<file path="src/rtl/token_drop_if.sv">
// Drop-request handshake and result bundle between the game logic and the board controller.
interface token_drop_if #(
  parameter int ROWS = 6,
  parameter int COLS = 7
);
  localparam int CW = $clog2(COLS);
  localparam int RW = $clog2(ROWS);

  logic          req_valid;
  logic [CW-1:0] req_col;
  logic          req_player;
  logic          req_ready;
  logic          done;
  logic          err;
  logic [RW-1:0] res_row;

  modport master (
    output req_valid, req_col, req_player,
    input  req_ready, done, err, res_row
  );

  modport slave (
    input  req_valid, req_col, req_player,
    output req_ready, done, err, res_row
  );
endinterface

</file>
<file path="src/rtl/token_drop_ctrl.sv">
// Connect-four board state, column-drop FSM and per-cell colour decode.
// Define TOKEN_DROP_HIGHLIGHT_LAST_EN to blink the most recently placed token.
module token_drop_ctrl #(
  parameter int          ROWS      = 6,
  parameter int          COLS      = 7,
  parameter logic [23:0] EMPTY_RGB = 24'h000000,
  parameter logic [23:0] P1_RGB    = 24'hFF0000,
  parameter logic [23:0] P2_RGB    = 24'hFFFF00
`ifdef TOKEN_DROP_HIGHLIGHT_LAST_EN
  ,
  parameter logic [23:0] HL_RGB       = 24'hFFFFFF,
  parameter int          BLINK_CYCLES = 25000000
`endif
) (
  input  logic                     clk,
  input  logic                     rst,
  input  logic                     clear,
  token_drop_if.slave              bus,
  output logic                     board_full,
  output logic [2*ROWS*COLS-1:0]   cell_state,
  output logic [24*ROWS*COLS-1:0]  cell_rgb
);
  localparam int CW = $clog2(COLS);
  localparam int RW = $clog2(ROWS);
  localparam int NC = ROWS * COLS;
  localparam int IW = $clog2(NC);

  typedef enum logic [2:0] {S_IDLE, S_SEARCH, S_WRITE, S_DONE, S_ERR} state_t;

  state_t        r_state;
  state_t        w_state_nxt;
  logic [RW-1:0] r_row;
  logic [CW-1:0] r_col;
  logic          r_player;
  logic [1:0]    r_cells [NC];
  logic [IW-1:0] w_idx;
  logic          w_cell_occ;
  logic          w_accept;
  logic          w_dec;
  logic          w_write;

  always_comb begin
    w_idx      = IW'(r_row) * IW'(COLS) + IW'(r_col);
    w_cell_occ = (r_cells[w_idx] != 2'b00);
  end

  always_ff @(posedge clk or posedge rst) begin
    if (rst)        r_state <= S_IDLE;
    else if (clear) r_state <= S_IDLE;
    else            r_state <= w_state_nxt;
  end

  always_comb begin
    w_state_nxt   = r_state;
    w_accept      = 1'b0;
    w_dec         = 1'b0;
    w_write       = 1'b0;
    bus.req_ready = (r_state == S_IDLE);
    bus.done      = (r_state == S_DONE);
    bus.err       = (r_state == S_ERR);
    bus.res_row   = r_row;
    unique case (r_state)
      S_IDLE: begin
        if (bus.req_valid) begin
          w_accept    = 1'b1;
          w_state_nxt = (int'(bus.req_col) >= COLS) ? S_ERR : S_SEARCH;
        end
      end
      S_SEARCH: begin
        if (!w_cell_occ)       w_state_nxt = S_WRITE;
        else if (r_row == '0)  w_state_nxt = S_ERR;
        else                   w_dec       = 1'b1;
      end
      S_WRITE: begin
        w_write     = 1'b1;
        w_state_nxt = S_DONE;
      end
      S_DONE:  w_state_nxt = S_IDLE;
      S_ERR:   w_state_nxt = S_IDLE;
      default: w_state_nxt = S_IDLE;
    endcase
  end

  always_ff @(posedge clk or posedge rst) begin
    if (rst) begin
      r_row    <= '0;
      r_col    <= '0;
      r_player <= 1'b0;
      for (int unsigned i = 0; i < NC; i++) r_cells[i] <= '0;
    end else if (clear) begin
      r_row    <= '0;
      r_col    <= '0;
      r_player <= 1'b0;
      for (int unsigned i = 0; i < NC; i++) r_cells[i] <= '0;
    end else begin
      if (w_accept) begin
        r_col    <= bus.req_col;
        r_player <= bus.req_player;
        r_row    <= RW'(ROWS - 1);
      end
      if (w_dec)   r_row <= r_row - 1'b1;
      if (w_write) r_cells[w_idx] <= {r_player, ~r_player};
    end
  end

  // Top row is row 0, so cells 0..COLS-1.
  always_comb begin
    board_full = 1'b1;
    for (int unsigned c = 0; c < COLS; c++)
      if (r_cells[c] == 2'b00) board_full = 1'b0;
  end

  always_comb begin
    cell_state = '0;
    for (int unsigned i = 0; i < NC; i++) cell_state[2*i +: 2] = r_cells[i];
  end

  function automatic logic [23:0] code_rgb(input logic [1:0] code);
    case (code)
      2'b01:   return P1_RGB;
      2'b10:   return P2_RGB;
      default: return EMPTY_RGB;
    endcase
  endfunction

`ifdef TOKEN_DROP_HIGHLIGHT_LAST_EN
  localparam int BW = $clog2(BLINK_CYCLES) + 1;

  logic [BW-1:0] r_blink_cnt;
  logic          r_blink;
  logic [IW-1:0] r_last_idx;
  logic          r_last_vld;

  always_ff @(posedge clk or posedge rst) begin
    if (rst) begin
      r_blink_cnt <= '0;
      r_blink     <= 1'b0;
      r_last_idx  <= '0;
      r_last_vld  <= 1'b0;
    end else if (clear) begin
      r_blink_cnt <= '0;
      r_blink     <= 1'b0;
      r_last_vld  <= 1'b0;
    end else begin
      if (r_blink_cnt == BW'(BLINK_CYCLES - 1)) begin
        r_blink_cnt <= '0;
        r_blink     <= ~r_blink;
      end else begin
        r_blink_cnt <= r_blink_cnt + 1'b1;
      end
      if (w_write) begin
        r_last_idx <= w_idx;
        r_last_vld <= 1'b1;
      end
    end
  end

  always_comb begin
    cell_rgb = '0;
    for (int unsigned i = 0; i < NC; i++)
      cell_rgb[24*i +: 24] = (r_last_vld && r_blink && (IW'(i) == r_last_idx))
                             ? HL_RGB : code_rgb(r_cells[i]);
  end
`else
  always_comb begin
    cell_rgb = '0;
    for (int unsigned i = 0; i < NC; i++) cell_rgb[24*i +: 24] = code_rgb(r_cells[i]);
  end
`endif

endmodule

</file>
<file path="src/flat_wrapper.sv">
// flat-port wrapper written by rule: the top's interface ports become plain ports
module token_drop_ctrl_flat 
#(
  parameter int          ROWS      = 6,
  parameter int          COLS      = 7,
  parameter logic [23:0] EMPTY_RGB = 24'h000000,
  parameter logic [23:0] P1_RGB    = 24'hFF0000,
  parameter logic [23:0] P2_RGB    = 24'hFFFF00

)
  (clk, rst, clear, board_full, cell_state, cell_rgb, bus_req_valid, bus_req_col, bus_req_player, bus_req_ready, bus_done, bus_err, bus_res_row);
  token_drop_if #(.ROWS(ROWS), .COLS(COLS)) bus_i ();
  input  logic clk;
  input  logic rst;
  input  logic clear;
  output logic board_full;
  output logic [2*ROWS*COLS-1:0] cell_state;
  output logic [24*ROWS*COLS-1:0] cell_rgb;
  input wire logic [$bits(bus_i.req_valid)-1:0] bus_req_valid;
  input wire logic [$bits(bus_i.req_col)-1:0] bus_req_col;
  input wire logic [$bits(bus_i.req_player)-1:0] bus_req_player;
  output wire logic [$bits(bus_i.req_ready)-1:0] bus_req_ready;
  output wire logic [$bits(bus_i.done)-1:0] bus_done;
  output wire logic [$bits(bus_i.err)-1:0] bus_err;
  output wire logic [$bits(bus_i.res_row)-1:0] bus_res_row;
  assign bus_i.req_valid = bus_req_valid;
  assign bus_i.req_col = bus_req_col;
  assign bus_i.req_player = bus_req_player;
  assign bus_req_ready = bus_i.req_ready;
  assign bus_done = bus_i.done;
  assign bus_err = bus_i.err;
  assign bus_res_row = bus_i.res_row;
  token_drop_ctrl #(.ROWS(ROWS), .COLS(COLS), .EMPTY_RGB(EMPTY_RGB), .P1_RGB(P1_RGB), .P2_RGB(P2_RGB)) u_core (.clk(clk), .rst(rst), .clear(clear), .bus(bus_i), .board_full(board_full), .cell_state(cell_state), .cell_rgb(cell_rgb));
endmodule
</file>
<file path="config.mk">
export PLATFORM = asap7
export DESIGN_NAME = token_drop_ctrl_flat
export DESIGN_NICKNAME = d
export VERILOG_FILES = /design/src/rtl/token_drop_if.sv /design/src/rtl/token_drop_ctrl.sv /design/src/flat_wrapper.sv
export SDC_FILE = /design/constraint.sdc
export NUM_CORES = 1
export LEC_CHECK = 0
export BUFFER_PORTS_ARGS = -buffer_cell BUFx4_ASAP7_75t_R
export CORE_AREA = 1.5 1.5 36 36.2
export CORNER = TC
export DETAILED_ROUTE_END_ITERATION = 8
export DIE_AREA = 0 0 37.5 37.7
export PLACE_DENSITY = 0.35
export SLEW_MARGIN = 20
export SYNTH_ARGS = -nofsm -noshare
export SYNTH_HDL_FRONTEND = slang
export SYNTH_SLANG_ARGS = --single-unit
</file>
<file path="constraint.sdc">
# times in ps, capacitances in fF
create_clock -name clk -period 580 [get_ports clk]
set_input_delay 0 -clock clk [delete_from_list [all_inputs] [get_ports clk]]
set_output_delay 0 -clock clk [all_outputs]
set_load 2 [all_outputs]
</file>
==> metrics.md, run 1 <==
| Metric | Value |
|---|---|
| Vias/cell | `about 5.7` |
| Congestion Overflow GR | `0` |
| CP Capture Type | `register` |
| CTS clk-pin slew, worst paths | `20 ps` |
| CP cell instances | `AND2x4, XNOR2x2, XNOR2x2, INVx2, FAx1, INVx1, BUFx6f, AND3x1, OA21x2, OA211x2, OR4x1, AOI22x1, AND4x2, AO221x1, AND3x2` |
| Delay-heaviest family, CP | `simple AND/OR/NAND/NOR gates` |
| H-tree depth | `3` |
| Yosys reg bits | `94` |
| Worst EP required | `623 ps` |
| Post-synth ARST share | `100%` |
| Minimum clock period | `560 ps` |
| CP Buf/Inv Count | `3` |
| Cell accounting for the most synthesized area | `BUFx2` |
| CTS max path bufs | `2` |
| M4 wire len | `944 µm` |
| Routed len/inst | `3.27 µm` |
| Core ar. | `0.00119 mm²` |
| Slew @ Worst Pin | `just over 200 ps` |
| Top-area cell type share of the netlist area | `42.0%` |
| Setup CP Type | `register to register` |
| Leakage power | `~270 nW` |
| Endpoints failing setup | `0` |
| Clock power share | `approximately 14%` |
| Maxcap violations | `0` |
| Synth cell count leaders | `BUFx2 (948), INVx1 (101), AND2x2 (97)` |
| IO Port Bufs | `770` |
| Total power per unit cell area | `5190 mW/mm²` |
| Top_reg_cell synth | `DFFASRHQNx1` |
| CP peak stage delay | `67 ps` |
| NetSw | `~0.51 mW` |
| Top Ports | `1107` |
| Worst-path maximum fanout | `11` |
| First-pass GRT wire length | `9860 µm` |
| Die area | `0.00141 mm²` |
| Crit-path slowest cell | `DFFASRHQNx1` |
| Clock Latency Late Sink | `60 ps` |
| Slew Limit Fails | `0` |
| Area grow syn2layout | `25.2%` |
| Skew final | `~4.1 ps` |
| Peak supply drop | `2.10 mV` |
| Fmax | `approximately 1800 MHz` |
| Finished Core Util | `between 15 and 20%` |
| Die width | `37.5 µm` |
| First-pass detailed-route iteration total | `4` |
| Synthesized cell area | `164 µm²` |
| Critical Path AT | `603 ps` |
| Row count | `about 130` |
| Total Routed Length | `7430 µm` |
| Fin nets | `between 1500 and 2000` |
| Worst hold slack | `12.6 ps` |
| Setup TNS | `0 ps` |
| Period utilization | `96.6%` |
| Register area share after synthesis | `between 20% and 30%` |
| Largest net degree at the start of global routing | `95` |
| Clk root buf | `BUFx8` |
| Yosys cell types | `46` |
| Startpoint types | `register` |
| Antenna-violating nets left | `0` |
| GP Congestion | `0.559` |
| Hold Vio Cnt, Final | `0` |
| Detailed Route Iter0 Violations | `about 180` |
| Hpwl dp | `around 6400 µm` |
| WL M2 | `2810 µm` |
| Cells after Synth | `roughly 1700` |
| Share of layout cells above drive strength 1 | `55.8%` |
| Status | `completed` |
| M3 wire len | `just over 3000 µm` |
| Most frequent CP cell | `XNOR2x2` |
| Worst hold path type | `input port to async pin` |
| Logic pwr share | `73.2%` |
| Drc violations | `0` |
| CTS Sinks | `94` |
| Vias | `around 13000` |
| Initial cell density of the core | `13.8%` |
| Pint | `0.557 mW` |
| Syn avg cell area | `0.0989 µm²` |
| Slew margin rel. | `35.3%` |
| Flop pwr share | `13.0%` |
| RSZ-0062 raised after global routing | `false` |
| CTS tree | `done` |
| GR Util All Layers | `5.98%` |
| Die Y | `37.7 µm` |
| Most frequent cell after synthesis | `BUFx2` |
| Total CTS buffers | `9` |
| Vias in the first global route | `~12000` |
| Leading post-synthesis cells by cell area | `BUFx2 (42%), DFFASRHQNx1 (22%), AND2x2 (5.2%)` |
| Net Sw Frac | `47.9%` |
| Yosys Warn Count | `1` |
| Ant. Diodes | `0` |
[what timing repair did]
item	in CTS	in global routing
setup buffers	0	3
hold buffers	10	1
resized for setup	0	4
setup endpoints to repair	0	4
endpoints found under the hold margin	81	11
[layer usage]
layer / track usage [%] / part of all wire (%)
M6: 0 / 0
M3: 10.6 / 41
M2: 12.3 / 38
M5: 3.01 / 8.2
M7: 0 / 0
M4: 3.79 / 13
[area by class of cell]
| cell class | instances | area (µm²) |
|---|---|---|
| Timing Repair Buffer | 798 | 81.0 |
| Clock inverter | 5 | 0.685 |
| Sequential cell | 94 | 35.6 |
| Inverter | 103 | 4.59 |
| Multi-Input combinational cell | 508 | 53.9 |
| Clock buffer | 11 | 1.95 |
| Tie cell | 430 | 18.8 |
| Fill cell | 5000 | 985 |
| Tap cell | 321 | 9.36 |
[power by group through the flow]
stage | Clock [mW] | Sequential [mW] | Combinational (mW)
floorplan | 0 | 0.140 | 0.668
finish | 0.148 | 0.139 | 0.783
detailed placement | 0 | 0.143 | 0.772
global placement | 0 | 0.143 | 0.768
global route | 0.158 | 0.140 | 0.825
CTS | 0.151 | 0.139 | 0.776
[tightest hold or removal path: stages]
cell	delay (ps)
BUFx2	15
BUFx2	18
BUFx4	25
INVx3	7
BUFx6f	48
[state kept, by name, summed over array words and instances, names as in the netlist]
name,cells
u_core.r_col,3
u_core.r_player,1
u_core.r_state,3
u_core.cell_state,84
u_core.bus.res_row,3
[final timing paths]
check	endpoint	slack, ps	depth (start not counted)	from
worst max-delay path	u_core.bus.res_row[0]	20	15	u_core.bus.res_row[0]
worst min-delay path	u_core.cell_state[73]	13	5	rst
worst max register to register	u_core.bus.res_row[0]	20	15	u_core.bus.res_row[0]
worst min register to register	u_core.cell_state[55]	74	1	u_core.cell_state[55]
max in group asynchronous	u_core.cell_state[22]	499	5	rst
min in group clk	u_core.r_player	15	4	bus_req_player
[per-stage QoR]
| step | power, mW | area, µm² | cells | worst slack, ps |
|---|---|---|---|---|
| floorplan | 0.808 | 183 | 2092 | -36.0 |
| global placement | 0.911 | 202 | 2240 | 2.58 |
| detailed placement | 0.915 | 202 | 2240 | -0.583 |
| CTS | 1.07 | 206 | 2266 | 0.401 |
| global route | 1.12 | 206 | 2270 | 2.03 |
| finish | 1.07 | 206 | 2270 | 20.0 |
[kinds of logic (layout without fill, tap and decap cells)]
group           Yosys count  after routing  synth area share, %
xor+xnor                 53             53                 5.19
simple gates            277            277                 15.1
fa+ha+maj                 2              2                0.213
compound gates          176            176                 12.2
flops                    94             94                 21.7
other cells               2            430               0.0532
buf+inv                1060            917                 45.6
[layout by cell type, fill, tap and decap left out, drive strengths merged, types with 37 or more instances in the layout]
| cell type | netlist | routed |
|---|---|---|
| BUF | 957 | 809 |
| TIEHI | 1 | 94 |
| AND2 | 97 | 97 |
| INV | 103 | 107 |
| AO21 | 37 | 37 |
| TIELO | 1 | 336 |
| XOR2 | 47 | 47 |
| OA21 | 52 | 52 |
| AND3 | 46 | 46 |
| NOR2 | 46 | 46 |
| DFFASRHQN | 94 | 94 |
| OA211 | 49 | 49 |
| NAND2 | 52 | 52 |
No activity file was read; power rests on OpenSTA's default activity.
==> run 2, diff against run 1 <==
CORE_AREA = 1.5 1.5 36.4 36.6   (was 1.5 1.5 36 36.2)
DIE_AREA = 0 0 37.9 38.1   (was 0 0 37.5 37.7)
PLACE_DENSITY = 0.34   (was 0.35)
SETUP_SLACK_MARGIN = 10.0   (was unset)
clock period = 521 ps   (was 580 ps; I/O delays follow)
==> metrics.md, run 2 (same netlist as run 1, synthesis figures left out) <==
| Metric | Value |
|---|---|
| Status | `complete, but fails checks` |
| Failing checks | `setup timing` |
| Total CTS buffers | `9` |
| Worst EP required | `567 ps` |
| Core ar. | `around 0.0012 mm²` |
| CTS clk-pin slew, worst paths | `22 ps` |
| CTS max path bufs | `2` |
| Leakage power | `between 200 and 300 nW` |
| Fmax | `1850 MHz` |
| Crit. Startpoint | `u_core.bus.res_row[0]` |
| Crit Reg-Reg Endpoint | `u_core.bus.res_row[0]` |
| M3 GRT Util | `10.9%` |
| Detailed Route Iter0 Violations | `187` |
| Skew final | `4.35 ps` |
| Largest register FFs | `84` |
| Row count | `129` |
| Die area | `0.00144 mm²` |
| Minimum clock period | `between 500 and 600 ps` |
| Vias/cell | `a little under 6` |
| Worst hold path type | `input port to async pin` |
| Most common cell after layout, fill and taps aside | `BUFx4` |
| Layer with the highest usage | `M2` |
| Commonest cells after routing, fill and taps aside | `BUFx4 (770), TIELOx1 (336), INVx1 (98)` |
| Congestion Overflow GR | `0` |
| Vias | `roughly 13000` |
| Startpoint types | `register` |
| Period utilization | `104%` |
| Largest net degree at the start of global routing | `51` |
| Setup CP Type | `register to register` |
| Design Power | `1.22 mW` |
| GP Congestion | `between 0.5 and 0.6` |
| CTS Sinks | `94` |
| Fin nets | `1965` |
| Slew margin rel. | `35.2%` |
| Maxcap violations | `0` |
| RSZ-0062 raised after global routing | `true` |
| Endpoints failing setup | `5` |
| Drc violations | `0` |
| Hpwl dp | `6510 µm` |
| Antenna-violating nets left | `0` |
| Clk root buf | `BUFx8` |
| CP Capture Type | `register` |
| CTS tree | `done` |
| First-pass GRT wire length | `9890 µm` |
| Share of layout cells above drive strength 1 | `a little under three fifths` |
| Top Ports | `1107` |
| Die width | `37.9 µm` |
| M4 Track Usage GR | `3.76%` |
| Die Y | `38.1 µm` |
| Critical Path AT | `around 600 ps` |
| Setup WS post-layout | `-20.7 ps` |
| Peak supply drop | `2.58 mV` |
| Routed len/inst | `3.30 µm` |
| IO Port Bufs | `770` |
| M2 usage | `12.1%` |
| Slew @ Worst Pin | `207 ps` |
| H-tree depth | `3` |
| Total Routed Length | `7530 µm` |
| Area grow syn2layout | `26.1%` |
| Reg-to-Reg Start | `u_core.bus.res_row[0]` |
| Slew Limit Fails | `0` |
| R2r setup slk | `-21 ps` |
| Clock Latency Late Sink | `61 ps` |
| Total power per unit cell area | `between 5000 and 6000 mW/mm²` |
| Initial cell density of the core | `13.5%` |
| First-pass detailed-route iteration total | `4` |
| Worst-path maximum fanout | `22` |
| FILL cells | `5099` |
| R2r worst-path depth | `14` |
| Vias in the first global route | `12499` |
| Hold Vio Cnt, Final | `0` |
| Ant. Diodes | `0` |
| GR Util All Layers | `5.88%` |
| Finished Core Util | `17.1%` |
-- run 2: cell types whose count changed in the layout (fill, tap and decap cells not counted), sizes merged --
cell / change
BUF: +10
CKINVDC: +2
-- run 2: worst max-delay path, stage by stage, from the launching register on --
cell         delay (ps)
DFFASRHQNx1          66
BUFx5                42
XOR2x2               38
AND2x2               23
FAx1                 53
INVx1                27
BUFx6f               28
AND3x1               20
OA21x2               24
OA211x2              31
OR4x1                43
AOI22x1              19
AND4x2               49
AO221x1              29
AND3x2               28
-- run 2: how the worst max path moves through the flow --
stage / endpoint / slack [ps]
detailed placement: u_core.bus.res_row[0] / -42
global route: u_core.bus.res_row[0] / -38
finish: u_core.bus.res_row[0] / -21
floorplan: u_core.bus.res_row[0] / -95
global placement: u_core.r_state[2] / -33
CTS: u_core.bus.res_row[0] / -20
-- run 2: final cells by class --
type / instances / area, µm² / share of cell area [%]
repair buffers: 810 / 82.1 / 39.6
multi-input cells: 508 / 53.9 / 26.0
flip-flops and latches: 94 / 35.6 / 17.2
tie cells: 430 / 18.8 / 9.07
well taps: 323 / 9.42 / 4.54
inverters: 103 / 4.59 / 2.21
clock buffers: 9 / 1.57 / 0.759
clock inverters: 7 / 1.37 / 0.661
-- run 2: layer usage --
metal  wire length (µm)  part of all wire, %
M4                  981                   13
M7                    0                    0
M3                 3230                   43
M5                  545                  7.2
M2                 2780                   37
M6                    0                    0
-- run 2: power by group --
| part | internal, mW | switching [mW] |
|---|---|---|
| combinational | 0.431 | 0.477 |
| clock | 0.0685 | 0.0940 |
| sequential | 0.139 | 0.0150 |
-- run 2: timing repair --
action	CTS	global route
setup buffers	4	0
gates resized for setup	3	0
hold buffers	11	0
cloned	0	0
pin swaps	2	0
endpoints found under the hold margin	54	0
setup endpoints to repair	5	6
-- run 2: per-stage QoR --
| step | worst slack (ps) | TNS (ps) | std cells | hold slack, ps | cell area (µm²) |
|---|---|---|---|---|---|
| 2_1_floorplan | -94.8 | -466 | 2092 | 18.9 | 183 |
| 3_3_place_gp | -33.4 | -131 | 2253 | 41.3 | 203 |
| 3_5_place_dp | -42.1 | -171 | 2253 | 41.5 | 203 |
| 4_1_cts | -20.2 | -70.2 | 2284 | 4.74 | 207 |
| 5_1_grt | -37.6 | -169 | 2284 | 2.03 | 207 |
| 6_report | -20.7 | -74.6 | 2284 | 0.818 | 207 |
